## src/rtl/output_collector_block_if.sv

```systemverilog
// Collector bundle: softmax result words in, buffered vector stream out.
// Master drives inputs and out_ready_i; slave (the collector) drives the output stream and status.
interface output_collector_block_if #(
    parameter int data_size      = 32,
    parameter int number_of_data = 10
);
    localparam int IDX_W = $clog2(number_of_data);

    logic [data_size-1:0] collect_data_i;
    logic                 collect_data_valid_i;
    logic                 out_ready_i;
    logic [data_size-1:0] out_data_o;
    logic                 out_valid_o;
    logic                 out_last_o;
    logic [IDX_W-1:0]     out_index_o;
    logic                 busy_o;
    logic                 overflow_o;

    modport master (
        output collect_data_i, collect_data_valid_i, out_ready_i,
        input  out_data_o, out_valid_o, out_last_o, out_index_o, busy_o, overflow_o
    );

    modport slave (
        input  collect_data_i, collect_data_valid_i, out_ready_i,
        output out_data_o, out_valid_o, out_last_o, out_index_o, busy_o, overflow_o
    );
endinterface

```

## src/rtl/output_collector_block.sv

```systemverilog
// Buffers one softmax vector, then streams it out; first word 1 cycle after the last capture.
// Output holds under out_ready_i=0; words arriving while draining are dropped and flag overflow.
module output_collector_block #(
    parameter int data_size      = 32,
    parameter int number_of_data = 10
) (
    input  logic                      clock_i,
    input  logic                      reset_n_i,
    output_collector_block_if.slave   bus
);
    localparam int               IDX_W    = $clog2(number_of_data);
    localparam logic [IDX_W-1:0] LAST_IDX = IDX_W'(number_of_data - 1);

    typedef enum logic {
        COLLECT = 1'b0,
        DRAIN   = 1'b1
    } state_t;

    state_t               state_q, state_d;
    logic [IDX_W-1:0]     wr_cnt_q, wr_cnt_d;
    logic [IDX_W-1:0]     rd_cnt_q, rd_cnt_d;
    logic                 overflow_q, overflow_d;
    logic                 wr_en;
    logic [data_size-1:0] buffer_q [number_of_data];

    always_comb begin
        state_d    = state_q;
        wr_cnt_d   = wr_cnt_q;
        rd_cnt_d   = rd_cnt_q;
        overflow_d = overflow_q;
        wr_en      = 1'b0;
        case (state_q)
            COLLECT: begin
                if (bus.collect_data_valid_i) begin
                    wr_en = 1'b1;
                    if (wr_cnt_q == LAST_IDX) begin
                        wr_cnt_d = '0;
                        rd_cnt_d = '0;
                        state_d  = DRAIN;
                    end else begin
                        wr_cnt_d = wr_cnt_q + IDX_W'(1);
                    end
                end
            end
            DRAIN: begin
                // No room while draining: the word is lost, only the sticky flag records it.
                if (bus.collect_data_valid_i) begin
                    overflow_d = 1'b1;
                end
                if (bus.out_ready_i) begin
                    if (rd_cnt_q == LAST_IDX) begin
                        rd_cnt_d = '0;
                        state_d  = COLLECT;
                    end else begin
                        rd_cnt_d = rd_cnt_q + IDX_W'(1);
                    end
                end
            end
            default: state_d = COLLECT;
        endcase
    end

    always_ff @(posedge clock_i or negedge reset_n_i) begin
        if (!reset_n_i) begin
            state_q    <= COLLECT;
            wr_cnt_q   <= '0;
            rd_cnt_q   <= '0;
            overflow_q <= 1'b0;
        end else begin
            state_q    <= state_d;
            wr_cnt_q   <= wr_cnt_d;
            rd_cnt_q   <= rd_cnt_d;
            overflow_q <= overflow_d;
        end
    end

    always_ff @(posedge clock_i) begin
        if (wr_en) begin
            buffer_q[wr_cnt_q] <= bus.collect_data_i;
        end
    end

    // Buffer is never reset, so the data path is forced to zero outside DRAIN.
    assign bus.out_valid_o = (state_q == DRAIN);
    assign bus.out_data_o  = (state_q == DRAIN) ? buffer_q[rd_cnt_q] : '0;
    assign bus.out_index_o = rd_cnt_q;
    assign bus.out_last_o  = (state_q == DRAIN) && (rd_cnt_q == LAST_IDX);
    assign bus.busy_o      = !((state_q == COLLECT) && (wr_cnt_q == '0));
    assign bus.overflow_o  = overflow_q;
endmodule

```

## src/flat_wrapper.sv

```systemverilog
// flat-port wrapper written by rule: the top's interface ports become plain ports
module output_collector_block_flat 
#(
    parameter int data_size      = 32,
    parameter int number_of_data = 10
)
  (clock_i, reset_n_i, bus_collect_data_i, bus_collect_data_valid_i, bus_out_ready_i, bus_out_data_o, bus_out_valid_o, bus_out_last_o, bus_out_index_o, bus_busy_o, bus_overflow_o);
  output_collector_block_if #(.data_size(data_size), .number_of_data(number_of_data)) bus_i ();
  input  logic clock_i;
  input  logic reset_n_i;
  input wire logic [$bits(bus_i.collect_data_i)-1:0] bus_collect_data_i;
  input wire logic [$bits(bus_i.collect_data_valid_i)-1:0] bus_collect_data_valid_i;
  input wire logic [$bits(bus_i.out_ready_i)-1:0] bus_out_ready_i;
  output wire logic [$bits(bus_i.out_data_o)-1:0] bus_out_data_o;
  output wire logic [$bits(bus_i.out_valid_o)-1:0] bus_out_valid_o;
  output wire logic [$bits(bus_i.out_last_o)-1:0] bus_out_last_o;
  output wire logic [$bits(bus_i.out_index_o)-1:0] bus_out_index_o;
  output wire logic [$bits(bus_i.busy_o)-1:0] bus_busy_o;
  output wire logic [$bits(bus_i.overflow_o)-1:0] bus_overflow_o;
  assign bus_i.collect_data_i = bus_collect_data_i;
  assign bus_i.collect_data_valid_i = bus_collect_data_valid_i;
  assign bus_i.out_ready_i = bus_out_ready_i;
  assign bus_out_data_o = bus_i.out_data_o;
  assign bus_out_valid_o = bus_i.out_valid_o;
  assign bus_out_last_o = bus_i.out_last_o;
  assign bus_out_index_o = bus_i.out_index_o;
  assign bus_busy_o = bus_i.busy_o;
  assign bus_overflow_o = bus_i.overflow_o;
  output_collector_block #(.data_size(data_size), .number_of_data(number_of_data)) u_core (.clock_i(clock_i), .reset_n_i(reset_n_i), .bus(bus_i));
endmodule
```

## config.mk

```make
export PLATFORM = asap7
export DESIGN_NAME = output_collector_block_flat
export DESIGN_NICKNAME = d
export VERILOG_FILES = /design/src/rtl/output_collector_block_if.sv /design/src/rtl/output_collector_block.sv /design/src/flat_wrapper.sv
export SDC_FILE = /design/constraint.sdc
export NUM_CORES = 1
export LEC_CHECK = 0
export BUFFER_PORTS_ARGS = -buffer_cell BUFx2_ASAP7_75t_R
export CORE_ASPECT_RATIO = 1.2
export CORE_UTILIZATION = 36
export CORNER = BC
export CTS_BUF_LIST = BUFx8_ASAP7_75t_R
export DETAILED_ROUTE_END_ITERATION = 6
export SLEW_MARGIN = 20
export SYNTH_ARGS = -nofsm -noshare
export SYNTH_HDL_FRONTEND = slang
export SYNTH_SLANG_ARGS = --single-unit
```

## constraint.sdc

```tcl
# times in ps, capacitances in fF
create_clock -name clock_i -period 210 [get_ports clock_i]
set_input_delay 42 -clock clock_i [delete_from_list [all_inputs] [get_ports clock_i]]
set_output_delay 42 -clock clock_i [all_outputs]
set_load 2 [all_outputs]
```

# Word-level counts from Yosys, hierarchy flattened
# Memory sizes are Yosys's and may differ from the RTL's.
# Cells that the tools add are included.
# totals
mem_count,1
wordCells,36
mem_bits_rw,320
input_bits,36
reg_bits,10
output_inout_bits,40
# op_classes
add_sub_neg,2
reduce_logical,7
n_eq_ne,5
mux,16
bitwise_logic,1
# mem_list
memory,words,word_bits,rd,rd_ports_with_merged_regs,wr,line,rtl
u_core.buffer_q,10,32,1,0,1,output_collector_block.sv:24,logic [data_size-1:0] buffer_q [number_of_data];
# ops
operator,n
$mux W32,1
$mux W4,5
$add A4 B1 Y4 const B,2
$eq A4 B4 Y1 const B,2
$mux W1,8
$pmux W4 S2,1
$logic_not A4 Y1,1
$ne A2 B2 Y1 const B,2
$reduce_and A2 Y1,2
$reduce_and A3 Y1,1
$logic_and A1 B1 Y1,2
$ne A2 B1 Y1 const B,1
$pmux W1 S2,1
$logic_not A1 Y1,1
$not A1 Y1,1

# Logic depth before layout (Yosys ltp)
# Gate-level depths: netlist of run 1.
# logic_depth
word_depth,4
ltp_mapped,7
mapped_depth_nobuf,4

# Worst setup path after synthesis of run 1
# Ideal clock, no wire load.
# synth_path
kind,register -> output
startpoint,"register u_core.rd_cnt_q[0], in the netlist u_core.bus.out_index_o[0]"
endpoint,output port bus_out_data_o[11]
setup_slack_ps,-1.3
n_path_buf,3
required_time_ps,168.0
stages_incl_launch_ff,8
arrival_time_ps,169.3
path_cell_list,DFFASRHQNx1 > BUFx6f > INVx3 > BUFx4f > BUFx2 > OAI21x1 > AO222x2 > OA21x2
# synth_via
elab_chain_cells,2
# synth_rtl
element,line,rtl
start: declaration,output_collector_block.sv:21,"logic [IDX_W-1:0] rd_cnt_q, rd_cnt_d;"
start signal: assignment,output_collector_block.sv:72,rd_cnt_q <= rd_cnt_d;
$mem_v2 Z10 W32,n/a,
$mux W32,output_collector_block.sv:85,assign bus.out_data_o = (state_q == DRAIN) ? buffer_q[rd_cnt_q] : '0;
end: declaration,flat_wrapper.sv:14,output wire logic [$bits(bus_i.out_data_o)-1:0] bus_out_data_o;
# Every way passes these cells.

# Final worst setup path of run 1
# layout_path
startpoint,"register u_core.rd_cnt_q[0], in the netlist u_core.bus.out_index_o[0]"
endpoint,output port bus_out_data_o[21]
# The elaborated chain is that of the path after synthesis.

==> summary by stage, run 1 <==
Status
The run finished, with violations left. The final reports fail on negative setup slack.

Die
The height of the die is 29.5 µm. The floorplan has 101 rows. The number of primary I/O pins is 76. The floorplan step defined a core boundary enclosing about 620 µm². For this configuration, the core starts out at a cell density of 0.364. From left edge to right edge, the die measures 24.9 µm. The area of the die is roughly 730 µm².

Timing
Across all setup checks in the final design, the least slack found is -116 ps. The count of final hold-check violations came to 0. The highest clock rate is ~3100 MHz. Dividing the final minimum period by the clock period gives 1.55. Setup violations remaining at the end of the flow were counted as between 200 and 250. The slew of the pin with the lowest slew margin is 94.1 ps. Setup repair after global routing could not meet its margin everywhere.

After routing, the total negative slack on setup checks comes to -5072 ps. The minimum hold slack is 3.08 ps. The maximum clock skew at final layout is between 3 and 4 ps. The minimum clock period is approximately 330 ps.

The final max-slew violation count is 0. Measured against its own limit, the worst slew margin works out to 0.706.

Worst setup path
The internal reg-to-reg setup slack is -21 ps. At the worst endpoint, the required time is 168 ps. The peak fanout along the critical path is 44.

The family with the most delay on the worst path is buffers and inverters. The worst setup path is captured at a primary output. In this run the critical register-to-register path is captured at u_core.buffer_q[5][13]. The arrival time of data at the critical path endpoint is approximately 280 ps. Counting cells, the worst reg-to-reg path comes to 10. The type of element launching the critical path is a flop.

The critical path goes through BUFx6f > BUFx24 > OR2x2 > OAI21x1 > AO222x2 > OA21x2 > BUFx2. The delay of the slowest cell on the worst path is 45 ps. The worst register-to-register path begins at u_core.bus.out_valid_o. The sum of buffers and inverters on the critical path is 3. The highest-delay cell along the critical path is DFFASRHQNx1.

The worst setup path is of the reg -> out kind.

Routing
After the first detailed-routing iteration, the DRC count stood at 278. After detailed routing, the average wire length per cell comes to 2.72 µm. The detailed router placed 15600 vias in this run.

The total routed wirelength is 5590 µm. The post-route DRC violation count is 0. The number of vias per cell after detailed routing is 7.57. The iteration count of the initial detailed-routing pass is 4.

The number of antenna-violating nets in the routed design is 0.

Yosys
The number of warning messages in the yosys log is 1. The share of the synthesized area in compound gates (AO/OA/AOI/OAI) is 0.284. Sorting the synthesized cells by area gives the leading types as DFFHQNx1 41%, AO21x1 9.0%, OA21x2 8.7%. The number of distinct library cells after synthesis is 34.

The flip-flop and latch count after synthesis is 330. The simple-gate portion of the synthesized area is 0.203. By area, the combinational part of the netlist is dominated by compound AO/OA/AOI/OAI gates. The arithmetic-cell share of the synthesized area counting full adders, half adders and majority gates is 0. Synthesis produced approximately 1700 cells. The area of the mapped netlist is 227 µm². Of the synthesized area, sequential elements account for 0.429. The top cell type's share of synthesized area is 0.412. Of the total synthesized cell area, the portion taken by XOR and XNOR cells is 0.00142. The biggest area contributor in the post-synthesis netlist is DFFHQNx1. The average instance area after synthesis is approximately 0.13 µm².

Hold path
The path with the worst hold slack has its endpoint at u_core.buffer_q[2][28]. The worst hold path startpoint is bus_collect_data_i[28]. The depth of the worst hold-timing path is 2. The worst hold path belongs to the class in -> reg.

Clock tree
Clock tree synthesis inserted a total of 38 buffers. The maximum clock insertion buffer count is 3. Clock latency on the worst-skew pair, taken at its later pin, is 64 ps.

The tree is rooted in a BUFx8. The tree built by TritonCTS fans out to 330 sinks. The clock tree synthesis step divided the H-tree into 2 levels. The clock-pin slew of the registers on the worst-case setup and hold paths is 13 ps. TritonCTS built the clock tree.

Global route
The global route total overflow is 0. The global routing usage summed across all routing layers is 0.0809. The via count of the first global-routing pass is 13600. The wire length of the first global-routing pass is around 7500 µm. The largest net degree at the start of global routing is 45.

Pwr
The ratio of total power to cell area is roughly 55000 nW/µm². In this run the static leakage power is ~190 nW. VDD sags by at most 13.4 mV. Overall power consumption after layout is estimated at 14.4 mW.

Placement
The count of buffers inserted at the top-level ports is 75. The HPWL after detailed placement is around 3200 µm. The cell count after placement is 1906. The congestion estimate from routability-driven global placement came to 0.535.

Layout
The number of fillers in the final layout is 2908. The layout overhead on the synthesized area is 16.5%. At the end of the flow, the number of nets in the layout was between 1500 and 2000. The finished layout holds 2058 standard cells, fillers aside. The share of final-layout standard cells stronger than drive strength 1 is 0.456.

The antenna diode count is 0.

Run
The number of maximum-capacitance violations is 0.
-- stage by stage --
step	utilization	cell area (µm²)	worst slack, ps
floorplan	-	227	0.688
global placement	0.376	234	-23.5
detailed placement	0.376	234	-32.8
CTS	0.394	246	-90.6
global route	0.424	264	-109
finish	0.424	264	-116
-- sequential cells by signal, indices dropped and copies added (netlist names) --
name / flops
u_core.bus.out_valid_o: 1
u_core.buffer_q: 320
u_core.bus.overflow_o: 1
u_core.bus.out_index_o: 4
u_core.wr_cnt_q: 4
-- layer usage --
layer,vias to the layer above,GRT usage,routed length [µm]
M7,-,0,0
M6,0,0,0
M5,0,0.0144,99
M4,90,0.0194,450
M3,759,0.165,2780
M2,8828,0.195,2260
M1,5912,-,-
-- cell usage in the layout (no fill, tap or decap), types with 2 or more instances in the layout --
cell / count
INVx1: 57
AND2x2: 39
OR2x2: 129
DFFASRHQNx1: 10
AO21x2: 28
AO222x2: 32
BUFx4: 4
BUFx4f: 7
NOR2x2: 43
NAND2x2: 50
XNOR2x2: 2
NAND2x1: 82
OR4x2: 2
AND3x1: 5
BUFx12f: 31
BUFx6f: 78
DFFHQNx1: 320
OAI21x1: 128
AND2x4: 3
OA211x2: 2
BUFx8: 47
TIEHIx1: 10
BUFx2: 72
OR5x1: 2
INVx2: 4
OA21x2: 194
OR3x1: 4
BUFx3: 69
NOR2x1: 151
OR4x1: 2
AND5x2: 4
AO21x1: 234
-- Yosys cell counts --
master and n:
BUFx4f 3, NOR2x1 194, AND2x2 41, OAI22x1 1, OAI21x1 128, INVx3 1, OR5x1 3, AND4x1 2
XNOR2x2 2, INVx1 40, NAND2x1 132, DFFHQNx1 320, AND2x4 1, TIEHIx1 1, AO21x2 28, OA21x2 194
DFFASRHQNx1 10, AOI21x1 1, BUFx3 40, BUFx12f 13, AO21x1 234, OR3x1 4, OA211x2 2, INVx2 3
AND5x2 1, AND3x1 5, AO222x2 32, AO32x1 1, BUFx6f 20, AND3x2 1, BUFx2 91, OR4x1 4
AND5x1 3, OR2x2 129
-- layout make-up --
| cell class | count | area [µm²] | area share |
|---|---|---|---|
| flip-flops and latches | 330 | 97.1 | 0.368 |
| inverters | 44 | 2.08 | 0.00790 |
| tie cells | 10 | 0.437 | 0.00166 |
| clock inverters | 19 | 0.860 | 0.00326 |
| clock buffers | 47 | 8.22 | 0.0311 |
| repair buffers | 263 | 32.7 | 0.124 |
| multi-input cells | 1143 | 117 | 0.442 |
| well taps | 202 | 5.89 | 0.0223 |
-- power breakdown --
| group | switching, mW | internal (mW) |
|---|---|---|
| combinational | 3.01 | 4.18 |
| clock | 0.856 | 1.03 |
| sequential | 0.958 | 4.42 |
| total | 4.82 | 9.63 |
-- timing repair --
action,4_1_cts,5_1_grt
setup buffers,6,33
gates cloned,1,38
gates resized for setup,36,242
hold buffers,11,1
endpoints found under the hold margin,22,1
pin swaps,5,20
endpoints found under the setup margin,37,185
-- worst max-delay path by stage --
stage	from	end	cells past startpoint	slack, ps
detailed placement	u_core.bus.out_index_o[0]	bus_out_data_o[27]	7	-33
CTS	u_core.bus.out_index_o[0]	bus_out_data_o[18]	7	-91
global route	u_core.bus.out_index_o[0]	bus_out_data_o[23]	7	-109
global placement	u_core.bus.out_index_o[0]	bus_out_data_o[28]	8	-24
floorplan	u_core.bus.out_index_o[0]	bus_out_data_o[1]	7	0.7
finish	u_core.bus.out_index_o[0]	bus_out_data_o[21]	7	-116
-- kinds of logic after synthesis --
logic type | after synthesis
AO/OA/AOI/OAI | 621
buffers and inverters | 211
XOR/XNOR | 2
flip-flops | 330
AND/OR/NAND/NOR | 520
other | 1
Note: power is estimated with default switching activity, not from simulation.
==> run 2: changes to the inputs <==
--- a/config.mk
+++ b/config.mk
@@ -5,7 +5,8 @@
 export SDC_FILE = /design/constraint.sdc
 export NUM_CORES = 1
 export LEC_CHECK = 0
-export BUFFER_PORTS_ARGS = -buffer_cell BUFx2_ASAP7_75t_R
+export BUFFER_PORTS_ARGS = -buffer_cell BUFx4_ASAP7_75t_R
+export CAP_MARGIN = 20
 export CORE_ASPECT_RATIO = 1.2
 export CORE_UTILIZATION = 36
 export CORNER = BC
==> summary by stage, run 2 (synthesis results as in run 1) <==
Die
For this configuration, the core starts out at a cell density of 0.364. The total area inside the core boundary comes to between 600 and 700 µm². The chip width is 24.9 µm. The cell row count is 101. The height of the die is 29.5 µm.

The area of the die is 734 µm². The number of primary I/O pins is 76.

Layout
In the layout the commonest cells are 320 x DFFHQNx1, 234 x AO21x1, 194 x OA21x2. The number of nets in the layout is 1850. The register with the most flip-flops in the layout has 320 of them. The register with the most flip-flops in the final layout is u_core.buffer_q.

The area growth from synthesis to layout is 15.2%. After routing the design area is 261 µm². The post-layout instance count excluding filler cells is 2032. The post-route core utilization is 0.419. The most common cell after layout, fill and taps aside is DFFHQNx1. The antenna diode count is 0. The share of final-layout standard cells stronger than drive strength 1 is 0.431.

Worst setup path
The highest-delay cell along the critical path is DFFASRHQNx1. The sum of buffers and inverters on the critical path is 4. The cell family contributing the most delay on the critical path is buffers and inverters. Data arrives at the worst endpoint at 264 ps. STA classifies the critical path startpoint as a flop. Traced cell by cell, the critical path runs through BUFx6f > BUFx3 > BUFx6f > OR2x2 > OAI21x1 > AO222x2 > OA21x2 > BUFx4. The required time of the worst setup path is between 150 and 200 ps. Of all nets on the critical path, the largest fanout is 13. The most common cell type on the critical path is BUFx6f. The class of the most critical setup path is reg -> out. STA classifies the critical path endpoint as a primary output. For this run, the slowest stage of the critical path takes 47 ps.

Placement
Port buffering added 75 buffers. OpenSTA, run right after detailed placement, puts the worst setup slack at -24.4 ps. After detailed placement, the design holds a cell count of 1906. The congestion estimate from routability-driven global placement came to 0.542. The total placed instance area is 236 µm².

The HPWL after detailed placement is 3160 µm.

Clock tree
The H-tree was split into 2 levels. The TritonCTS buffer count is 39. The clock reaches the later pin of the worst-skew pair after 63 ps. The maximum clock insertion buffer count is 3. TritonCTS built the clock tree. The clock sink total is 330. After clock tree synthesis, the clock-pin slew on the worst setup and hold paths is 12 ps. The clock tree root driver cell is BUFx8.

Timing
Static timing analysis puts the maximum clock frequency at 3270 MHz. Setup violations remaining at the end of the flow were counted as approximately 180. In the final timing run, aggregate negative setup slack is -3741 ps. Between clock sinks in the finished design, the worst skew comes to 3.24 ps. The final max-slew violation count is 0.

Setup repair after global routing could not meet its margin everywhere. The minimum clock period is 306 ps. The count of final hold-check violations is 0. The ratio of final minimum period to clock period is 1.46. The slew of the pin with the lowest slew margin is 65.4 ps.

The worst slew margin relative to its limit is 0.796. Hold timing on the final database bottoms out at a slack of 4.47 ps. After layout, the worst setup slack is -96.3 ps.

Routing
Summing over every cut layer, the via total after detailed routing is 15400. The number of vias per cell after detailed routing is 7.59. After detailed routing, the M3 layer carries 2640 µm of wire. After detailed routing, the average wire length per cell comes to between 2 and 3 µm. For this run, design rule violations remaining after detail routing come to 0.

The M2 wire length is 2200 µm. The first routing iteration left 318 violations. Detailed routing placed a total of 481 µm of wire on M4. The iteration count of the initial detailed-routing pass is 4. The number of antenna-violating nets in the routed design is 0. After detailed routing, the total wire length is 5440 µm.

Hold path
The path category of the worst min-delay check is in -> reg.

Global route
The largest net degree at the start of global routing is 39. The global routing usage summed across all routing layers is 0.0806. The via count of the first global-routing pass is 13600.

The global route total overflow is 0. The wire length of the first global-routing pass is ~7500 µm.

Pwr
IR analysis of the VDD net gives a maximum drop of 11.6 mV. Summing internal, switching and leakage power gives 14.4 mW. The ratio of total power to cell area is 55100 nW/µm². The static leakage is 178 nW.

Run
The number of maximum-capacitance violations is 0.

Status
The flow ran to the end, but the final reports show violations. The final reports fail on negative setup slack.
[run 2: cell types whose count changed in the layout (fill, tap and decap cells not counted), sizes merged]
cell  previous run  this run
BUF            310       289
INV             63        57
AND2            42        43
[run 2: cell type report]
class                           count  area (µm²)
Fill cell                        2951         362
Multi-Input combinational cell   1144         115
Sequential cell                   330        97.1
Timing Repair Buffer              245        32.6
Clock buffer                       44        7.70
Tap cell                          202        5.89
Inverter                           44        2.08
Clock inverter                     13       0.656
Tie cell                           10       0.437
[run 2: what timing repair did]
| action | 4_1_cts | 5_1_grt |
|---|---|---|
| pin swaps | 5 | 8 |
| endpoints found under the setup margin | 41 | 214 |
| gates resized for setup | 54 | 169 |
| setup buffers | 9 | 24 |
| endpoints found under the hold margin | 36 | 0 |
| hold buffers | 12 | 0 |
| cloned | 3 | 26 |
[run 2: worst paths after layout]
check,end,slack (ps),cells past startpoint,startpoint
setup / recovery,bus_out_data_o[29],-96,8,u_core.bus.out_index_o[0]
hold / removal,u_core.buffer_q[8][31],4,2,bus_collect_data_i[31]
setup reg to reg,u_core.buffer_q[4][24],-15,9,u_core.bus.out_valid_o
hold reg to reg,u_core.buffer_q[3][29],44,2,u_core.buffer_q[3][29]
max in group asynchronous,u_core.bus.out_index_o[0],191,3,reset_n_i
min in group asynchronous,u_core.bus.overflow_o,6,3,reset_n_i
[run 2: layer usage]
layer  global-route usage  share of wire  up-vias
M1                      -              -     5871
M2                  0.194           0.40     8688
M3                  0.161           0.49      758
M4                 0.0211          0.088      100
M5                 0.0162          0.021        2
M6                      0              0        0
M7                      0              0        -
[run 2: power breakdown]
part | leakage (nW) | internal [mW] | switching [mW]
combinational | 124 | 4.26 | 2.97
clock | 7.01 | 0.960 | 0.842
sequential | 46.9 | 4.42 | 0.925
total | 178 | 9.64 | 4.74
[run 2: worst reg2reg max path, stage by stage (launching register included)]
cell         delay, ps
DFFASRHQNx1         48
BUFx3               19
BUFx6f              13
AND4x1              26
BUFx3               17
AND3x4              28
BUFx12f             20
BUFx12f             15
NOR2x1              14
AO21x2              18
